[config.mk]
export PLATFORM = ihp-sg13g2
export DESIGN_NAME = pdm_serializer_flat
export DESIGN_NICKNAME = d
export VERILOG_FILES = /design/src/rtl/audio_pkg.sv /design/src/rtl/pdm_serializer_if.sv /design/src/rtl/pdm_serializer.sv /design/src/flat_wrapper.sv
export SDC_FILE = /design/constraint.sdc
export NUM_CORES = 1
export LEC_CHECK = 0
export ABC_AREA = 1
export BUFFER_PORTS_ARGS = -buffer_cell sg13g2_buf_2
export CORE_MARGIN = 18
export CORE_UTILIZATION = 53
export CTS_BUF_LIST = sg13g2_buf_4
export DETAILED_ROUTE_END_ITERATION = 16
export GPL_ROUTABILITY_DRIVEN = 0
export GPL_TIMING_DRIVEN = 0
export PLACE_DENSITY = 0.85
export SYNTH_ARGS = -nofsm -noshare
export SYNTH_HDL_FRONTEND = slang
export SYNTH_SLANG_ARGS = --single-unit
export TNS_END_PERCENT = 20
[constraint.sdc]
create_clock -name clock -period 1.08 [get_ports clock]
set_input_delay 0.162 -clock clock [delete_from_list [all_inputs] [get_ports clock]]
set_output_delay 0.162 -clock clock [all_outputs]
set_load 0.01 [all_outputs]
[src/rtl/audio_pkg.sv]
// Shared audio definitions: word width, serializer FSM states and the
// level that silence starts on after playback is enabled.
package audio_pkg;

  localparam int AUDIO_WORD_W = 16;

  // First bit of the 1010... silence pattern after enable
  localparam logic SILENCE_INIT = 1'b1;

  typedef enum logic [1:0] {
    IDLE  = 2'd0,
    WAIT  = 2'd1,
    SHIFT = 2'd2
  } state_t;

endpackage

[src/rtl/pdm_serializer_if.sv]
// Word handshake between the memory reader (master) and the serializer
// (slave). A word transfers on any clock edge where valid && ready.
interface pdm_serializer_if #(
  parameter int WIDTH = audio_pkg::AUDIO_WORD_W
);

  logic [WIDTH-1:0] data;
  logic             valid;
  logic             ready;

  modport master (output data, output valid, input ready);
  modport slave  (input data, input valid, output ready);

endinterface

[src/rtl/pdm_serializer.sv]
// pdm_serializer: plays 16-bit audio words out MSB-first, one bit per
// bit_tick_i strobe. A one-word holding register feeds the shifter so
// consecutive words play without a gap bit; when no word is waiting the
// pin toggles (1010...) as silence and underrun_o pulses.
// Optional build macro PDM_UNDERRUN_CNT_EN adds a saturating 16-bit
// underrun counter on underrun_cnt_o (cleared only by reset).
module pdm_serializer
  import audio_pkg::*;
#(
  parameter int WIDTH = AUDIO_WORD_W,
  parameter int CNT_W = 5
) (
  input  logic                  clock,
  input  logic                  reset,
  input  logic                  enable_i,
  input  logic                  bit_tick_i,
  pdm_serializer_if.slave       in_if,
  output logic                  pdm_data_o,
  output logic                  pdm_sd_o,
  output logic                  word_done_o,
  output logic                  underrun_o
`ifdef PDM_UNDERRUN_CNT_EN
  ,
  output logic [15:0]           underrun_cnt_o
`endif
);

  localparam logic [CNT_W-1:0] LAST_BIT = CNT_W'(WIDTH - 1);

  state_t             state_reg;
  logic [WIDTH-1:0]   shreg_reg;
  logic [WIDTH-1:0]   hold_reg;
  logic               hold_valid_reg;
  logic [CNT_W-1:0]   bit_cnt_reg;
  logic               enable_reg;
  logic               pdm_data_reg;
  logic               word_done_reg;
  logic               underrun_reg;
  logic               ready;
`ifdef PDM_UNDERRUN_CNT_EN
  logic [15:0]        underrun_cnt_reg;
`endif

  // Ready depends on registers only, so valid_i never loops back into ready_o
  assign ready       = enable_reg && !hold_valid_reg;
  assign in_if.ready = ready;

  assign pdm_data_o  = pdm_data_reg;
  assign pdm_sd_o    = enable_reg;
  assign word_done_o = word_done_reg;
  assign underrun_o  = underrun_reg;
`ifdef PDM_UNDERRUN_CNT_EN
  assign underrun_cnt_o = underrun_cnt_reg;
`endif

  // Handshake into the holding register, playback FSM and shifter
  always_ff @(posedge clock or posedge reset) begin
    if (reset) begin
      state_reg      <= IDLE;
      shreg_reg      <= '0;
      hold_reg       <= '0;
      hold_valid_reg <= 1'b0;
      bit_cnt_reg    <= '0;
      enable_reg     <= 1'b0;
      pdm_data_reg   <= 1'b0;
      word_done_reg  <= 1'b0;
      underrun_reg   <= 1'b0;
`ifdef PDM_UNDERRUN_CNT_EN
      underrun_cnt_reg <= '0;
`endif
    end else begin
      enable_reg    <= enable_i;
      word_done_reg <= 1'b0;
      underrun_reg  <= 1'b0;

      if (!enable_i) begin
        // Drop everything, including a partial and a held word. The pin
        // parks at the complement of SILENCE_INIT so the first silence
        // tick after re-enable emits SILENCE_INIT.
        state_reg      <= IDLE;
        shreg_reg      <= '0;
        hold_reg       <= '0;
        hold_valid_reg <= 1'b0;
        bit_cnt_reg    <= '0;
        pdm_data_reg   <= ~SILENCE_INIT;
      end else begin
        // Accept only into an empty holder; the FSM consumes only from a
        // full one, so the two never collide on the same edge
        if (in_if.valid && ready) begin
          hold_reg       <= in_if.data;
          hold_valid_reg <= 1'b1;
        end

        case (state_reg)
          IDLE: begin
            state_reg <= WAIT;
          end

          WAIT: begin
            if (bit_tick_i) begin
              pdm_data_reg <= ~pdm_data_reg;
            end
            // Loading does not wait for a tick; shifting starts at the next one
            if (hold_valid_reg) begin
              shreg_reg      <= hold_reg;
              hold_valid_reg <= 1'b0;
              bit_cnt_reg    <= '0;
              state_reg      <= SHIFT;
            end
          end

          SHIFT: begin
            if (bit_tick_i) begin
              pdm_data_reg <= shreg_reg[WIDTH-1];
              shreg_reg    <= shreg_reg << 1;
              bit_cnt_reg  <= bit_cnt_reg + CNT_W'(1);
              if (bit_cnt_reg == LAST_BIT) begin
                word_done_reg <= 1'b1;
                if (hold_valid_reg) begin
                  // Reload on the same edge as the last bit: no gap bit
                  shreg_reg      <= hold_reg;
                  hold_valid_reg <= 1'b0;
                  bit_cnt_reg    <= '0;
                end else begin
                  state_reg    <= WAIT;
                  underrun_reg <= 1'b1;
`ifdef PDM_UNDERRUN_CNT_EN
                  if (underrun_cnt_reg != 16'hFFFF) begin
                    underrun_cnt_reg <= underrun_cnt_reg + 16'd1;
                  end
`endif
                end
              end
            end
          end

          default: begin
            state_reg <= IDLE;
          end
        endcase
      end
    end
  end

endmodule

[src/flat_wrapper.sv]
// flat-port wrapper written by rule: the top's interface ports become plain ports
module pdm_serializer_flat import audio_pkg::*;
#(
  parameter int WIDTH = AUDIO_WORD_W,
  parameter int CNT_W = 5
)
  (clock, reset, enable_i, bit_tick_i, pdm_data_o, pdm_sd_o, word_done_o, underrun_o, in_if_data, in_if_valid, in_if_ready);
  pdm_serializer_if #(.WIDTH(WIDTH)) in_if_i ();
  input  logic clock;
  input  logic reset;
  input  logic enable_i;
  input  logic bit_tick_i;
  output logic pdm_data_o;
  output logic pdm_sd_o;
  output logic word_done_o;
  output logic underrun_o;
  input wire logic [$bits(in_if_i.data)-1:0] in_if_data;
  input wire logic [$bits(in_if_i.valid)-1:0] in_if_valid;
  output wire logic [$bits(in_if_i.ready)-1:0] in_if_ready;
  assign in_if_i.data = in_if_data;
  assign in_if_i.valid = in_if_valid;
  assign in_if_ready = in_if_i.ready;
  pdm_serializer #(.WIDTH(WIDTH), .CNT_W(CNT_W)) u_core (.clock(clock), .reset(reset), .enable_i(enable_i), .bit_tick_i(bit_tick_i), .in_if(in_if_i), .pdm_data_o(pdm_data_o), .pdm_sd_o(pdm_sd_o), .word_done_o(word_done_o), .underrun_o(underrun_o));
endmodule
== After elaboration in Yosys (flattened, before gate mapping) ==
Index checks and enable logic that the tools add are counted.

* Multipliers: 0
* Equal/unequal tests: 10
* Magnitude comparators: 0
* Bitwise gates (word level): 1
* Mux-type cells: 39
* Add/sub/neg operators: 1
* Div/mod/pow operators: 0
* Reductions and logical operators: 7
* Shift operators: 0

{| class="wikitable"
|+ Operators with widths
! cell !! count
|-
| $mux 16 || 7
|-
| $pmux 16 s2 || 1
|-
| $mux 5 || 5
|-
| $mux 1 || 17
|-
| $mux 2 || 5
|-
| $pmux 5 s2 || 1
|-
| $ne 3x3->1 const B || 3
|-
| $ne 3x2->1 const B || 2
|-
| $pmux 2 s3 || 1
|-
| $reduce_and 3->1 || 2
|-
| $add 5x1->5 const B || 1
|-
| $eq 5x4->1 const B || 1
|-
| $pmux 1 s2 || 2
|-
| $reduce_and 4->1 || 1
|-
| $ne 3x1->1 const B || 1
|-
| $eq 2x1->1 const B || 1
|-
| $eq 2x2->1 const B || 1
|-
| $logic_and 1x1->1 || 2
|-
| $logic_not 2->1 || 1
|-
| $ne 2x1->1 const B || 1
|-
| $logic_not 1->1 || 1
|-
| $not 1->1 || 1
|}

* Memory bits (writable): 0
* Input bits: 21
* Bits in read-only memories: 0
* Memories: 0
* Register bits after elaboration: 44
* Output and inout port bits: 5
* Bits in latches: 0

== Longest topological paths before layout ==
Gate-level depths: netlist of run 1.

* Word-level depth: 9
* Mapped depth: 10
* Depth with buffers taken out: 9

== Worst setup path before layout of run 1 ==
Ideal clock, no wire load.

* Path kind: register to register
* Start: register u_core.state_reg[0]
* End: register u_core.shreg_reg[10]
* Arrival: 0.855 ns
* Setup slack: 0.108 ns
* Data required time: 0.963 ns
* Cell stages (with the launch flop): 10
* Setup time: 0.117 ns
* Cells stage by stage: dfrbpq_1 -> inv_2 -> nand2_2 -> nor2_2 -> nand2_2 -> nand2_2 -> nor3_2 -> buf_8 -> nand3_1 -> nand2_1

* Longest elaborated chain between the ends: 3
* Elaborated cells between the ends (all ways): 8
* Classes of those cells: eq/ne: 5; mux: 2; reduce/logical: 1

{| class="wikitable"
|+ RTL lines
! item !! RTL line !! RTL
|-
| from (decl) || pdm_serializer.sv:30 || <nowiki>state_t state_reg;</nowiki>
|-
| from (signal assigned) || pdm_serializer.sv:59 || <nowiki>state_reg <= IDLE;</nowiki>
|-
| from (signal assigned) || pdm_serializer.sv:80 || <nowiki>state_reg <= IDLE;</nowiki>
|-
| from (signal assigned) || pdm_serializer.sv:96 || <nowiki>state_reg <= WAIT;</nowiki>
|-
| $eq 2x1->1 or $eq 2x2->1 (tied branches) || pdm_serializer.sv:94 || <nowiki>case (state_reg)</nowiki>
|-
| $ne 3x1->1 (no line), or another cell as far along || -- ||
|-
| $reduce_and 3->1 (no line) or $mux 16 (tied branches) || -- ||
|-
| to (signal assigned) || pdm_serializer.sv:105 || <nowiki>shreg_reg <= hold_reg;</nowiki>
|-
| to (signal assigned) || pdm_serializer.sv:115 || <nowiki>shreg_reg <= shreg_reg << 1;</nowiki>
|-
| to (signal assigned) || pdm_serializer.sv:121 || <nowiki>shreg_reg <= hold_reg;</nowiki>
|-
| to (decl) || pdm_serializer.sv:31 || <nowiki>logic [WIDTH-1:0] shreg_reg;</nowiki>
|}

Several ways; a longest one is shown, not always the timed one.
A chain may end at the register's enable or synchronous reset.

== Worst setup path after layout of run 1 ==
* Start: register u_core.bit_cnt_reg[2]
* End: register u_core.shreg_reg[7]

* Longest elaborated chain between the ends: 5

{| class="wikitable"
|+ RTL lines
! item !! RTL line !! RTL
|-
| from (decl) || pdm_serializer.sv:34 || <nowiki>logic [CNT_W-1:0] bit_cnt_reg;</nowiki>
|-
| from (signal assigned) || pdm_serializer.sv:116 || <nowiki>bit_cnt_reg <= bit_cnt_reg + CNT_W'(1);</nowiki>
|-
| $eq 5x4->1 || pdm_serializer.sv:117 || <nowiki>if (bit_cnt_reg == LAST_BIT) begin</nowiki>
|-
| $mux 16 || pdm_serializer.sv:117 ||
|-
| $mux 16 || pdm_serializer.sv:113 || <nowiki>if (bit_tick_i) begin</nowiki>
|-
| $pmux 16 s2 || pdm_serializer.sv:94 ||
|-
| $mux 16 || pdm_serializer.sv:76 || <nowiki>if (!enable_i) begin</nowiki>
|}

Every way passes these cells. The select of a mux whose other input is x is not followed.

==> flow_results.org, run 1 <==
** Finish
- Post-layout utilization of the core :: 67.45%
- Commonest cells after routing, fill and taps aside :: nand3_1 (53), nand2_1 (48), inv_1 (40), dfrbpq_1 (40), buf_2 (31)
- Share of final-layout standard cells stronger than drive strength 1 :: 26.11%
- Syn-to-layout area delta :: 22.34%
- Excluding fillers, the count of instances in the completed layout stands at 337.
- In the final design database the tool counted 356 nets.
- Fillers :: 349
- Combined flip-flop and latch cell area :: 2163 um2
- Leaving out fill and tap cells, the most frequent cell in the layout is nand3_1.
- The finished cells cover 4819 um2.
- In the final layout, the multi-input gates occupy 1415 um2.
- ANT cells :: 0

** Die
- Num ports :: 26
- The die is 122.2 um wide.
- The die covers 14940 um2.
- The die is 122.2 um tall.
- Once the floorplan was initialized, standard cells occupied 55.13% of the core.
- Row generation in the floorplan step produced 22 rows.
- Tap insertion was completed with 0 tapcells.
- In this run the standard cell core region covers 7145 um2.

** Critical path
- The critical path contains buffers and inverters numbering 4 combined.
- Worst Setup Path Type :: register to register
- Data on the critical path arrives at its endpoint at 1.17 ns.
- Register-to-register setup slack :: 0.03 ns
- The largest single stage delay on the critical path is 0.19 ns.
- On the critical path, the stage with the largest delay is an instance of dfrbpq_1.
- Broken down by cell family, the worst path's largest delay share belongs to simple AND/OR/NAND/NOR gates.
- Crit path required time :: 1.20 ns
- Along the worst path, the maximum fanout reaches 8.
- Endpoint kind of the worst setup timing path :: register
- The worst setup path is launched from a register.
- Worst Reg2Reg Path Length in Cells :: 9
- Critical register-to-register path startpoint :: u_core.bit_cnt_reg[2]
- R2R Path End :: u_core.shreg_reg[7]
- Cell breakdown of the critical path :: inv_2 -> nor3_2 -> nand3_1 -> buf_4 -> buf_4 -> buf_4 -> nand3_1 -> nand3_1 -> nand2_1

** Global route
- Overall track demand over capacity in global routing :: 7.238%
- The first global-routing pass estimated 11840 um of wire.
- Metal4 routing resource usage after global routing :: 0.3200%
- The initial antenna violation count came to 0.
- The global routing stage identified its most utilized layer as Metal2.
- In the global route stage, Metal2 resource usage came out at 18.94%.
- The via count of the first global-routing pass came to 1925.
- Global routing used 10.69% of the available Metal3 tracks.
- Entering global routing, the biggest net connects 9 pins.
- Global routing finished with a remaining overflow of 0.

** Yosys
- For this run, the number of Yosys warnings is 1.
- The number of nets in the synthesized netlist is 281.
- After synthesis, the largest area contributor takes up 54.72% of total cell area.
- After synthesis the netlist holds a flip-flop and latch count of 44.
- Distinct cells, synth :: 22
- Each instance of the synthesized netlist takes up on average 15.15 um2.
- Cell area after synthesis :: 3939 um2
- Synthesis produced 260 cells.
- Of the synthesized area, sequential elements account for 54.72%.
- Leading post-synthesis cells by cell area :: dfrbpq_1 (55%), nand3_1 (12%), nand2_1 (10%)
- Cell taking the most area after synthesis :: dfrbpq_1

** Routing
- Post-DR wirelength/cell :: 21.94 um
- Average via count per standard cell :: 5.754
- The routed design has 7394 um of wire.
- The detail route stage leaves a number of antenna-violating nets equal to 0.
- The first TritonRoute pass finished after 4 iterations.
- The detailed router finished its first iteration with 94 violations.
- Vias after detailed routing :: 1939
- After detailed routing, the number of remaining DRC violations is 0.

** Place
- In this run the cell area measured after placement is 4291 um2.
- The HPWL after detailed placement is 5030 um.
- Input and output buffers added on the ports amount to 25.
- Counting tap cells, the placed design contains a total of 302 instances.

** Clocking
- TritonCTS built the clock tree.
- H-tree levels :: 3
- After clock tree synthesis, the clock-pin slew on the worst setup and hold paths is 0.05 ns.
- Num CTS Buffers :: 9
- At the later pin of the worst-skew pair, clock insertion delay measures 0.23 ns.
- Master cell of the clock root buffer :: buf_4
- # clock sinks :: 44
- The clock passes through at most 2 buffers.

** STA
- Actual transition at the worst max-transition pin :: 0.2439 ns
- The max-fanout violation count was 0.
- Of the available clock period, the critical path in the final layout requires 97.40%.
- Unrepaired setup endpoints after global routing :: true
- For the final database, setup skew stands at 0.005293 ns.
- The count of pins over their slew limit is 0.
- The worst path in the final design needs a cycle of 1.052 ns, including I/O delays and setup.
- Setup violations remaining at the end of the flow were counted as 0.
- Slew headroom :: 90.27%
- The count of endpoints failing hold in the final timing report came to 0.
- Hold WS :: 0.08623 ns
- For this run, the top clock speed supported by timing is 950.6 MHz.

** Power and ir drop
- PnR Total Power :: 4.916 mW
- Highest ir drop seen on vdd :: 8.204 mV
- Power spread over the standard cell area amounts to 1020 nW/um2.
- Leakage power summed over all cells :: 176.1 nW

** Worst hold path
- For hold timing, the worst endpoint is u_core.pdm_sd_o.
- Start point of the worst hold path :: enable_i
- Worst hold-check path type :: input port to register
- Number of instances on the worst hold path :: 1

** Status
- Outcome :: complete, no violations

** Job
- The tool flagged a number of max-cap violations equal to 0.
## metrics by stage
stage	setup TNS, ns	setup slack [ns]
floorplan	0	0.1079
global placement	-0.4615	-0.06049
detailed placement	-4.510	-0.2701
CTS	0	0.0001865
global route	-0.3443	-0.04741
finish	0	0.02807
## routing by layer
layer,vias up,routed length (um)
Metal1,1018,-
Metal2,852,3883
Metal3,67,3154
Metal4,2,345
Metal5,-,11
## kinds of logic (layout without fill, tap and decap cells)
kind of cell | after synthesis | after routing | synth area share [%]
flip-flops | 44 | 44 | 54.72
AND/OR/NAND/NOR | 132 | 132 | 28.51
AO/OA/AOI/OAI | 28 | 28 | 6.449
buffers and inverters | 56 | 133 | 10.32
## synth_stat cells, drive strengths merged
cell / n
nand2: 61
nor3: 3
nand3: 53
inv: 46
a21oi: 8
nor2: 8
dfrbpq: 44
buf: 10
o21ai: 20
nand3b: 1
nand2b: 2
nand4: 2
nor2b: 2
## timing repair
| item | 4_1_cts | 5_1_grt |
|---|---|---|
| setup buffers | 15 | 11 |
| hold buffers | 0 | 0 |
| setup endpoints to repair | 20 | 32 |
| gates resized for setup | 24 | 23 |
| pin swaps | 7 | 18 |
## cell type report
class                   count  share of cell area, %
multi-input cells         160                  29.37
inverters                  46                  5.949
clock inverters             4                 0.4518
flip-flops and latches     44                  44.88
repair buffers             64                  13.70
clock buffers               9                  2.711
plain buffers              10                  2.937
## power breakdown
group	switching (mW)	total, mW	internal (mW)
logic	0.736	1.43	0.695
clock network	0.358	0.675	0.317
registers	0.119	2.81	2.69
## how the worst max path moves through the flow
stage / start / end / slack, ns / depth (start not counted)
finish: u_core.bit_cnt_reg[2] / u_core.shreg_reg[7] / 0.03 / 9
global route: u_core.bit_cnt_reg[2] / u_core.shreg_reg[8] / -0.05 / 9
CTS: u_core.bit_cnt_reg[1] / u_core.shreg_reg[11] / 0.0002 / 10
detailed placement: enable_i / u_core.hold_reg[2] / -0.27 / 7
global placement: u_core.state_reg[0] / u_core.shreg_reg[13] / -0.06 / 9
floorplan: u_core.state_reg[0] / u_core.shreg_reg[10] / 0.11 / 9
No activity file was read; power rests on OpenSTA's default activity.
==> run 2, diff against run 1 <==
--- a/config.mk
+++ b/config.mk
@@ -16,2 +16,3 @@
 export PLACE_DENSITY = 0.85
+export REMOVE_ABC_BUFFERS = 1
 export SYNTH_ARGS = -nofsm -noshare
--- a/constraint.sdc
+++ b/constraint.sdc
@@ -3,2 +3,2 @@
 set_output_delay 0.162 -clock clock [all_outputs]
-set_load 0.01 [all_outputs]
+set_load 0.1 [all_outputs]
==> run 2 against run 1 <==
Against the previous run:
- the run now ends with negative setup slack unresolved
- setup slack got worse by 0.15 ns
- routed wire length rose by 26%
- hold slack improved by 0.0090 ns
- cell area rose by 2.6%
- sequential share of layout area fell by 1.0 points
- critical path type unchanged
- largest power group unchanged
==> flow_results.org, run 2 (synthesis results as in run 1) <==
** Power and ir drop
- The net switching power came to 1.414 mW (+17%).
- The static power due to leakage came to 178.0 nW (+1.1%).
- Fraction of power spent switching nets :: 27.48% (+2.8 points)
- Internal power :: 3.731 mW (+0.78%)
- The part of the total power dissipated in sequential elements is 54.8% (-2.3 points).
- Highest ir drop seen on vdd :: 19.18 mV (+130%)
- The proportion of power drawn by the clock network came to 13.6% (about the same).
- Pwr Density :: 1041 nW/um2 (+2.1%)
- Combinational power share :: 31.5% (+2.4 points)
- PnR Total Power :: 5.145 mW (+4.7%)

** STA
- The slew at the pin closest to its max-slew limit is 0.2691 ns (+0.02524 ns).
- Slew headroom :: 89.27% (-1.0 points)
- The count of pins over their slew limit is 0 (unchanged).
- Setup repair after global routing could not meet its margin everywhere.
- Pins over their fanout limit :: 0 (unchanged)
- Hold WS :: 0.09520 ns (+0.008967 ns)
- Setup skew after layout :: 0.008063 ns (+0.002770 ns)
- The final clock period utilization by the worst path was 111.6% (+14 points).
- Final Setup Violations :: 17 (+17)
- Highest clock rate :: 829.7 MHz (-13%)
- The count of endpoints failing hold in the final timing report is 0 (unchanged).
- The final worst-path setup slack was -0.1253 ns (-0.1534 ns).
- The clock period minus worst slack is 1.205 ns (+0.1534 ns).

** Die
- Tap cell count :: 0 (unchanged)
- Std-Cell Rows :: 22 (unchanged)
- The vertical die dimension was 122.2 um (unchanged).
- Effective utilization at floorplan :: 55.13% (unchanged)
- X dimension of the die :: 122.2 um (unchanged)
- The placeable core region came to 7145 um2 (unchanged).
- Num ports :: 26 (unchanged)
- Die area :: 14940 um2 (unchanged)

** Routing
- The number of nets with antenna violations after routing was 0 (unchanged).
- Post-DR wirelength/cell :: 27.42 um (+25%)
- Total length of routed wires :: 9322 um (+26%)
- DRC violation total after the first TritonRoute iteration :: 275 (+190%)
- The detailed-route vias per instance was 6.438 (+12%).
- Remaining routing DRC violations :: 0 (unchanged)
- The count of vias placed by the detailed router is 2189 (+13%).
- The first-pass detailed-route iteration total came to 4 (unchanged).

** Finish
- Leaving out fill and tap cells, the most frequent cell in the layout is nand3_1.
- The number of standard cells in the layout, taps in and fillers out is 340 (+0.89%).
- Syn-to-layout area delta :: 25.47%
- The antenna diode count came to 0 (unchanged).
- Area of all placed cells without fillers :: 4942 um2 (+2.6%)
- In the layout the commonest cells are nand3_1 (53), nand2_1 (47), inv_1 (44), dfrbpq_1 (38), buf_1 (30).
- Post-layout net count :: 359 (+0.84%)
- The share of the core filled with cells in the final layout was 69.17% (+1.7 points).
- The layout cell share with drive strength beyond 1 is 25.59% (-0.52 points).

** Clocking
- The clock transition at the register clock pins on the worst setup and hold paths after CTS came to 0.05 ns (about the same).
- The count of clock tree sinks was 44 (unchanged).
- The level count of the clock H-tree was 3 (unchanged).
- The CTS buffer count came to 9 (unchanged).
- TritonCTS built the clock tree.
- The cts-stage hold buffer count was 0 (unchanged).
- CTS placed an instance of buf_4 at the clock tree root.
- Clock Latency Late Sink :: 0.24 ns (about the same)
- Maximum clock path buffer count :: 2 (unchanged)

** Critical path
- Crit path required time :: 1.20 ns (about the same)
- The largest driver fanout on the critical path was 8 (unchanged).
- The worst setup path is captured at a register.
- Worst Setup Path Type :: register to register
- STA classifies the critical path startpoint as a register.
- Arrival time of data at the critical path endpoint :: 1.32 ns (+0.15 ns)

** Global route
- The global-route wire length before repair is 13060 um (+10%).
- Metal3 demand-to-capacity share in global routing :: 10.72% (+0.025 points)
- Layer carrying the most global-route usage :: Metal2
- Metal2 Track Usage GR :: 22.11% (+3.2 points)
- Number of antenna violations at the first check in global routing :: 0 (unchanged)
- Metal4 routing resource usage after global routing :: 1.600% (+1.3 points)
- Largest net degree at the start of global routing :: 9 (unchanged)
- The via count of the first global-routing pass came to 1977 (+2.7%).
- The aggregate global routing overflow was 0 (unchanged).
- Overall track demand over capacity in global routing :: 8.217% (+0.98 points)

** Status
- Outcome :: finished with violations
- The final reports fail on negative setup slack.

** Place
- Count of placed standard cells including taps :: 300 (-0.66%)
- The quantity of I/O buffers inserted on ports is 25 (unchanged).
- Placed cell areas :: 4215 um2 (-1.8%)
- The detailed placer's ending HPWL is 5487 um (+9.1%).

** Worst hold path
- Worst hold-check path type :: input port to register

** Job
- The max-capacitance violation count was 0 (unchanged).
-- run 2: cell types whose count changed in the layout (fill, tap and decap cells not counted), moves of 2 or more --
cell      change
dfrbpq_2      +2
buf_8         +6
buf_2         -2
inv_1         +4
buf_4         -3
inv_2         -4
dfrbpq_1      -2
-- run 2: what timing repair did --
action                                 4_1_cts  5_1_grt
setup buffers                               25        6
gates cloned                                 0        0
gates resized for setup                     42       20
setup endpoints to repair                   30       29
pin swaps                                   14       11
endpoints found under the hold margin        0        0
-- run 2: through the flow --
step / setup slack [ns] / TNS, ns
after global routing: -0.2082 / -2.837
after global placement: -0.5939 / -27.96
after detailed placement: -0.7097 / -13.56
after CTS: -0.02534 / -0.1557
after floorplan: -0.8509 / -20.04
final: -0.1253 / -1.418
-- run 2: final timing paths --
| path | start | slack (ns) | cells past startpoint | endpoint |
|---|---|---|---|---|
| worst max-delay path | u_core.state_reg[0] | -0.13 | 9 | u_core.shreg_reg[10] |
| worst min-delay path | in_if_data[0] | 0.1 | 3 | u_core.hold_reg[0] |
| worst max register to register | u_core.state_reg[0] | -0.13 | 9 | u_core.shreg_reg[10] |
| worst min register to register | u_core.bit_cnt_reg[3] | 0.29 | 2 | u_core.bit_cnt_reg[3] |
| max in group asynchronous | reset | 0.30 | 4 | u_core.shreg_reg[3] |
| min in group asynchronous | reset | 0.19 | 2 | u_core.shreg_reg[9] |
-- run 2: critical path: stages (launching register included) --
cell and delay, ns:
dfrbpq_2 0.20, buf_8 0.08, nand2_1 0.09, nand3_1 0.08
inv_1 0.08, nor3_2 0.15, buf_8 0.12, buf_4 0.12
nand3_1 0.11, nand2_1 0.06
-- run 2: cell type report --
type | instances | area, um2
timing repair buffer | 77 | 934.4
fill | 310 | 2203
sequential | 44 | 2166
clock buffer | 9 | 130.6
multi-input combinational | 160 | 1410
inverter | 46 | 279.4
clock inverter | 4 | 21.77
-- run 2: metal layers --
metal   up-vias  wire length (um)
Metal1     1025                 -
Metal2     1009              4809
Metal3      155              3384
Metal4        0              1129
Metal5        -                 0
-- run 2: power groups by stage --
stage | sequential, mW | clock, mW | combinational (mW)
after CTS | 2.80 | 0.680 | 1.44
after floorplan | 2.86 | 0 | 0.655
after global placement | 2.82 | 0 | 0.897
after global routing | 2.84 | 0.751 | 1.73
after detailed placement | 2.83 | 0 | 1.02
final | 2.82 | 0.701 | 1.62
==> run 3, diff against run 2 <==
SKIP_LAST_GASP = 1   (was not set)
==> run 3 against run 2 <==
Against the previous run:
- the flow still finishes with violations (negative setup slack)
- die area stayed put
- critical path depth is 1 higher
- maximum frequency is 3.9% higher
- sequential cell count stayed put
- routed wire length is 0.25% higher
- non-clock buffer count is 2 higher
- sequential power hardly changed
- combinational power hardly changed
- first-iteration DRC count is 40% lower
- clock skew is 0.0011 ns lower
- largest cell class unchanged
- largest power group unchanged
==> flow_results.org, run 3 (synthesis results as in run 1) <==
** Status
- The flow ran to the end, but the final reports show violations.
- The checks that failed: negative setup slack.

** Worst hold path
- Worst hold-check path type :: input port to register
- The worst hold path begins at in_if_data[4].

** STA
- The slew at the pin closest to its max-slew limit is 0.2424 ns (-0.02668 ns).
- Post-layout min period :: 1.160 ns (-0.04521 ns)
- Final Hold Violating Endpoints :: 0 (unchanged)
- The max-fanout violation count is 0 (unchanged).
- Setup repair after global routing could not meet its margin everywhere.
- Hold WS :: 0.09975 ns (+0.004553 ns)
- The final clock period utilization by the worst path came to 107.4% (-4.2 points).
- The post-route setup TNS came to -0.6945 ns (+0.7233 ns).
- Final count of pins violating max slew :: 0 (unchanged)
- Final Setup Violations :: 19 (+2)
- The fmax came to 862.0 MHz (+3.9%).
- The clock tree skew after final layout is 0.007001 ns (-0.001061 ns).
- Slew headroom :: 90.33% (+1.1 points)
- The final worst-path setup slack was -0.08010 ns (+0.04521 ns).

** Finish
- ANT cells :: 0 (unchanged)
- Multi-input gate area :: 1399 um2 (-0.77%)
- Syn-to-layout area delta :: 24.64%
- Post-layout net count :: 361 (+0.56%)
- The library cell used most frequently in the layout, excluding fill and tap cells, is nand3_1.
- The sequential standard cell area came to 2165 um2 (about the same).
- Share of final-layout standard cells stronger than drive strength 1 :: 23.39% (-2.2 points)
- Commonest cells after routing, fill and taps aside :: nand3_1 (53), nand2_1 (50), inv_1 (44), dfrbpq_1 (39), buf_1 (35)
- The number of fillers in the final layout came to 320 (+3.2%).

** Power and ir drop
- The net switching power was 1.405 mW (-0.63%).
- Internal power :: 3.712 mW (-0.51%)
- The power after layout came to 5.117 mW (-0.54%).
- The power share of the combinational group was 31.2% (-0.3 points).
- The switching power share of the total was 27.45% (about the same).
- Leakage power summed over all cells :: 177.7 nW (-0.17%)
- The total power per unit cell area was 1042 nW/um2 (+0.12%).
- Share of power burned in registers :: 55.2% (+0.4 points)
- Part of the power in the clock network :: 13.6% (about the same)
- Highest ir drop seen on vdd :: 16.39 mV (-15%)

** Place
- Pre-CTS WS :: -0.7097 ns (unchanged)
- The quantity of I/O buffers inserted on ports came to 25 (unchanged).
- The detailed placer's ending HPWL is 5487 um (unchanged).

** Routing
- The Metal4 wire length came to 1303 um (+15%).
- The number of nets with antenna violations after routing came to 0 (unchanged).
- Average via count per standard cell :: 6.436 (about the same)
- The wire length on Metal3 came to 3311 um (-2.2%).
- The average wire length per cell after detail routing is 27.32 um (-0.34%).
- Number of detailed-routing iterations run before antenna repair :: 5 (+1)
- Total length of routed wires :: 9345 um (+0.25%)
- Remaining routing DRC violations :: 0 (unchanged)
- DRC violation total after the first TritonRoute iteration :: 166 (-40%)
- Length of routed wiring on Metal2 :: 4688 um (-2.5%)
- The count of vias placed by the detailed router is 2201 (+0.55%).

** Die
- Floorplan Core Area :: 7145 um2 (unchanged)
- X dimension of the die :: 122.2 um (unchanged)
- Effective utilization at floorplan :: 55.13% (unchanged)
- The count of boundary I/O pins came to 26 (unchanged).
- The number of placement rows is 22 (unchanged).
- Tap cell count :: 0 (unchanged)
- The full die area is 14940 um2 (unchanged).
- Overall die height :: 122.2 um (unchanged)

** Global route
- The global routing usage summed across all routing layers came to 8.483% (+0.27 points).
- Total grt overflow :: 0 (unchanged)
- The maximum number of pins on one net before global-route repair came to 9 (unchanged).
- Number of antenna violations at the first check in global routing :: 0 (unchanged)
- Global-route wire length before repair :: 13480 um (+3.2%)
- The via count of the first global-routing pass was 2062 (+4.3%).

** Critical path
- The data required time of the worst path is 1.20 ns (about the same).
- The worst setup path is launched from a register.
- The data arrival time of the critical path came to 1.28 ns (-0.04 ns).
- Worst Setup Path Type :: register to register
- The largest driver fanout on the critical path was 8 (unchanged).
- In this run the critical register-to-register path is launched from u_core.state_reg[0].
- Tracing the worst setup path back leads to its startpoint at u_core.state_reg[0].
- Endpoint kind of the worst setup timing path :: register

** Clocking
- The clock transition at the register clock pins on the worst setup and hold paths after CTS came to 0.05 ns (about the same).
- CTS placed an instance of buf_4 at the clock tree root.
- H-tree levels :: 3 (unchanged)
- Maximum clock path buffer count :: 2 (unchanged)
- The clock latency of the later-clocked register in the worst-skew pair is 0.23 ns (about the same).
- CTS tree :: done
- Num CTS Buffers :: 9 (unchanged)
- The count of clock tree sinks came to 44 (unchanged).

** Job
- The max-capacitance violation count came to 0 (unchanged).
==> run 3: cell count changes in the layout (fill, tap and decap cells not counted), sizes merged <==
cell and change:
buf +2
==> run 3: timing repair <==
item,4_1_cts,5_1_grt
setup buffers,25,8
resized for setup,37,18
pin swaps,12,10
hold buffers,0,0
gates cloned,0,0
setup endpoints to repair,30,30
==> run 3: final timing paths <==
| path | to | slack [ns] | cells after the start |
|---|---|---|---|
| worst max register to register | u_core.shreg_reg[10] | -0.08 | 10 |
| worst min-delay path | u_core.hold_reg[4] | 0.1 | 3 |
| max in group asynchronous | u_core.shreg_reg[3] | 0.28 | 4 |
| worst min register to register | u_core.shreg_reg[3] | 0.29 | 2 |
| min in group asynchronous | u_core.shreg_reg[9] | 0.21 | 2 |
| worst max-delay path | u_core.shreg_reg[10] | -0.08 | 10 |
==> run 3: routing by layer <==
layer | GRT usage [%] | part of all wire (%) | up-vias
Metal1 | - | - | 1028
Metal2 | 22.59 | 50 | 978
Metal3 | 10.74 | 35 | 187
Metal4 | 2.304 | 14 | 8
Metal5 | 0 | 0.43 | -
==> run 3: layout make-up <==
cell class	count	area share, %
Sequential cell	44	44.09
Multi-Input combinational cell	160	28.49
Timing Repair Buffer	79	18.63
Inverter	46	5.691
Clock buffer	9	2.661
Clock inverter	4	0.4435
==> run 3: worst max-delay path, stage by stage, from the launching register on <==
cell and delay, ns:
dfrbpq_2 0.20, inv_2 0.03, nand2_2 0.08, nor2_2 0.06, nand2_2 0.03, nand2_2 0.07, nor3_2 0.17, buf_8 0.12
buf_4 0.11, nand3_1 0.11, nand2_2 0.05
==> run 3: through the flow <==
| stage | utilization [%] | instances | instance area [um2] |
|---|---|---|---|
| 3_3_place_gp | 56.45 | 275 | 4033 |
| 2_1_floorplan | - | 250 | 3807 |
| 5_1_grt | 68.72 | 342 | 4910 |
| 3_5_place_dp | 58.99 | 300 | 4215 |
| 6_report | 68.72 | 342 | 4910 |
| 4_1_cts | 66.43 | 335 | 4746 |
==> run 3: power by group through the flow <==
stage               combinational, mW  sequential, mW  clock [mW]
floorplan                       0.655            2.86           0
global placement                0.897            2.82           0
detailed placement               1.02            2.83           0
CTS                              1.40            2.80       0.680
global route                     1.70            2.84       0.759
finish                           1.60            2.82       0.696
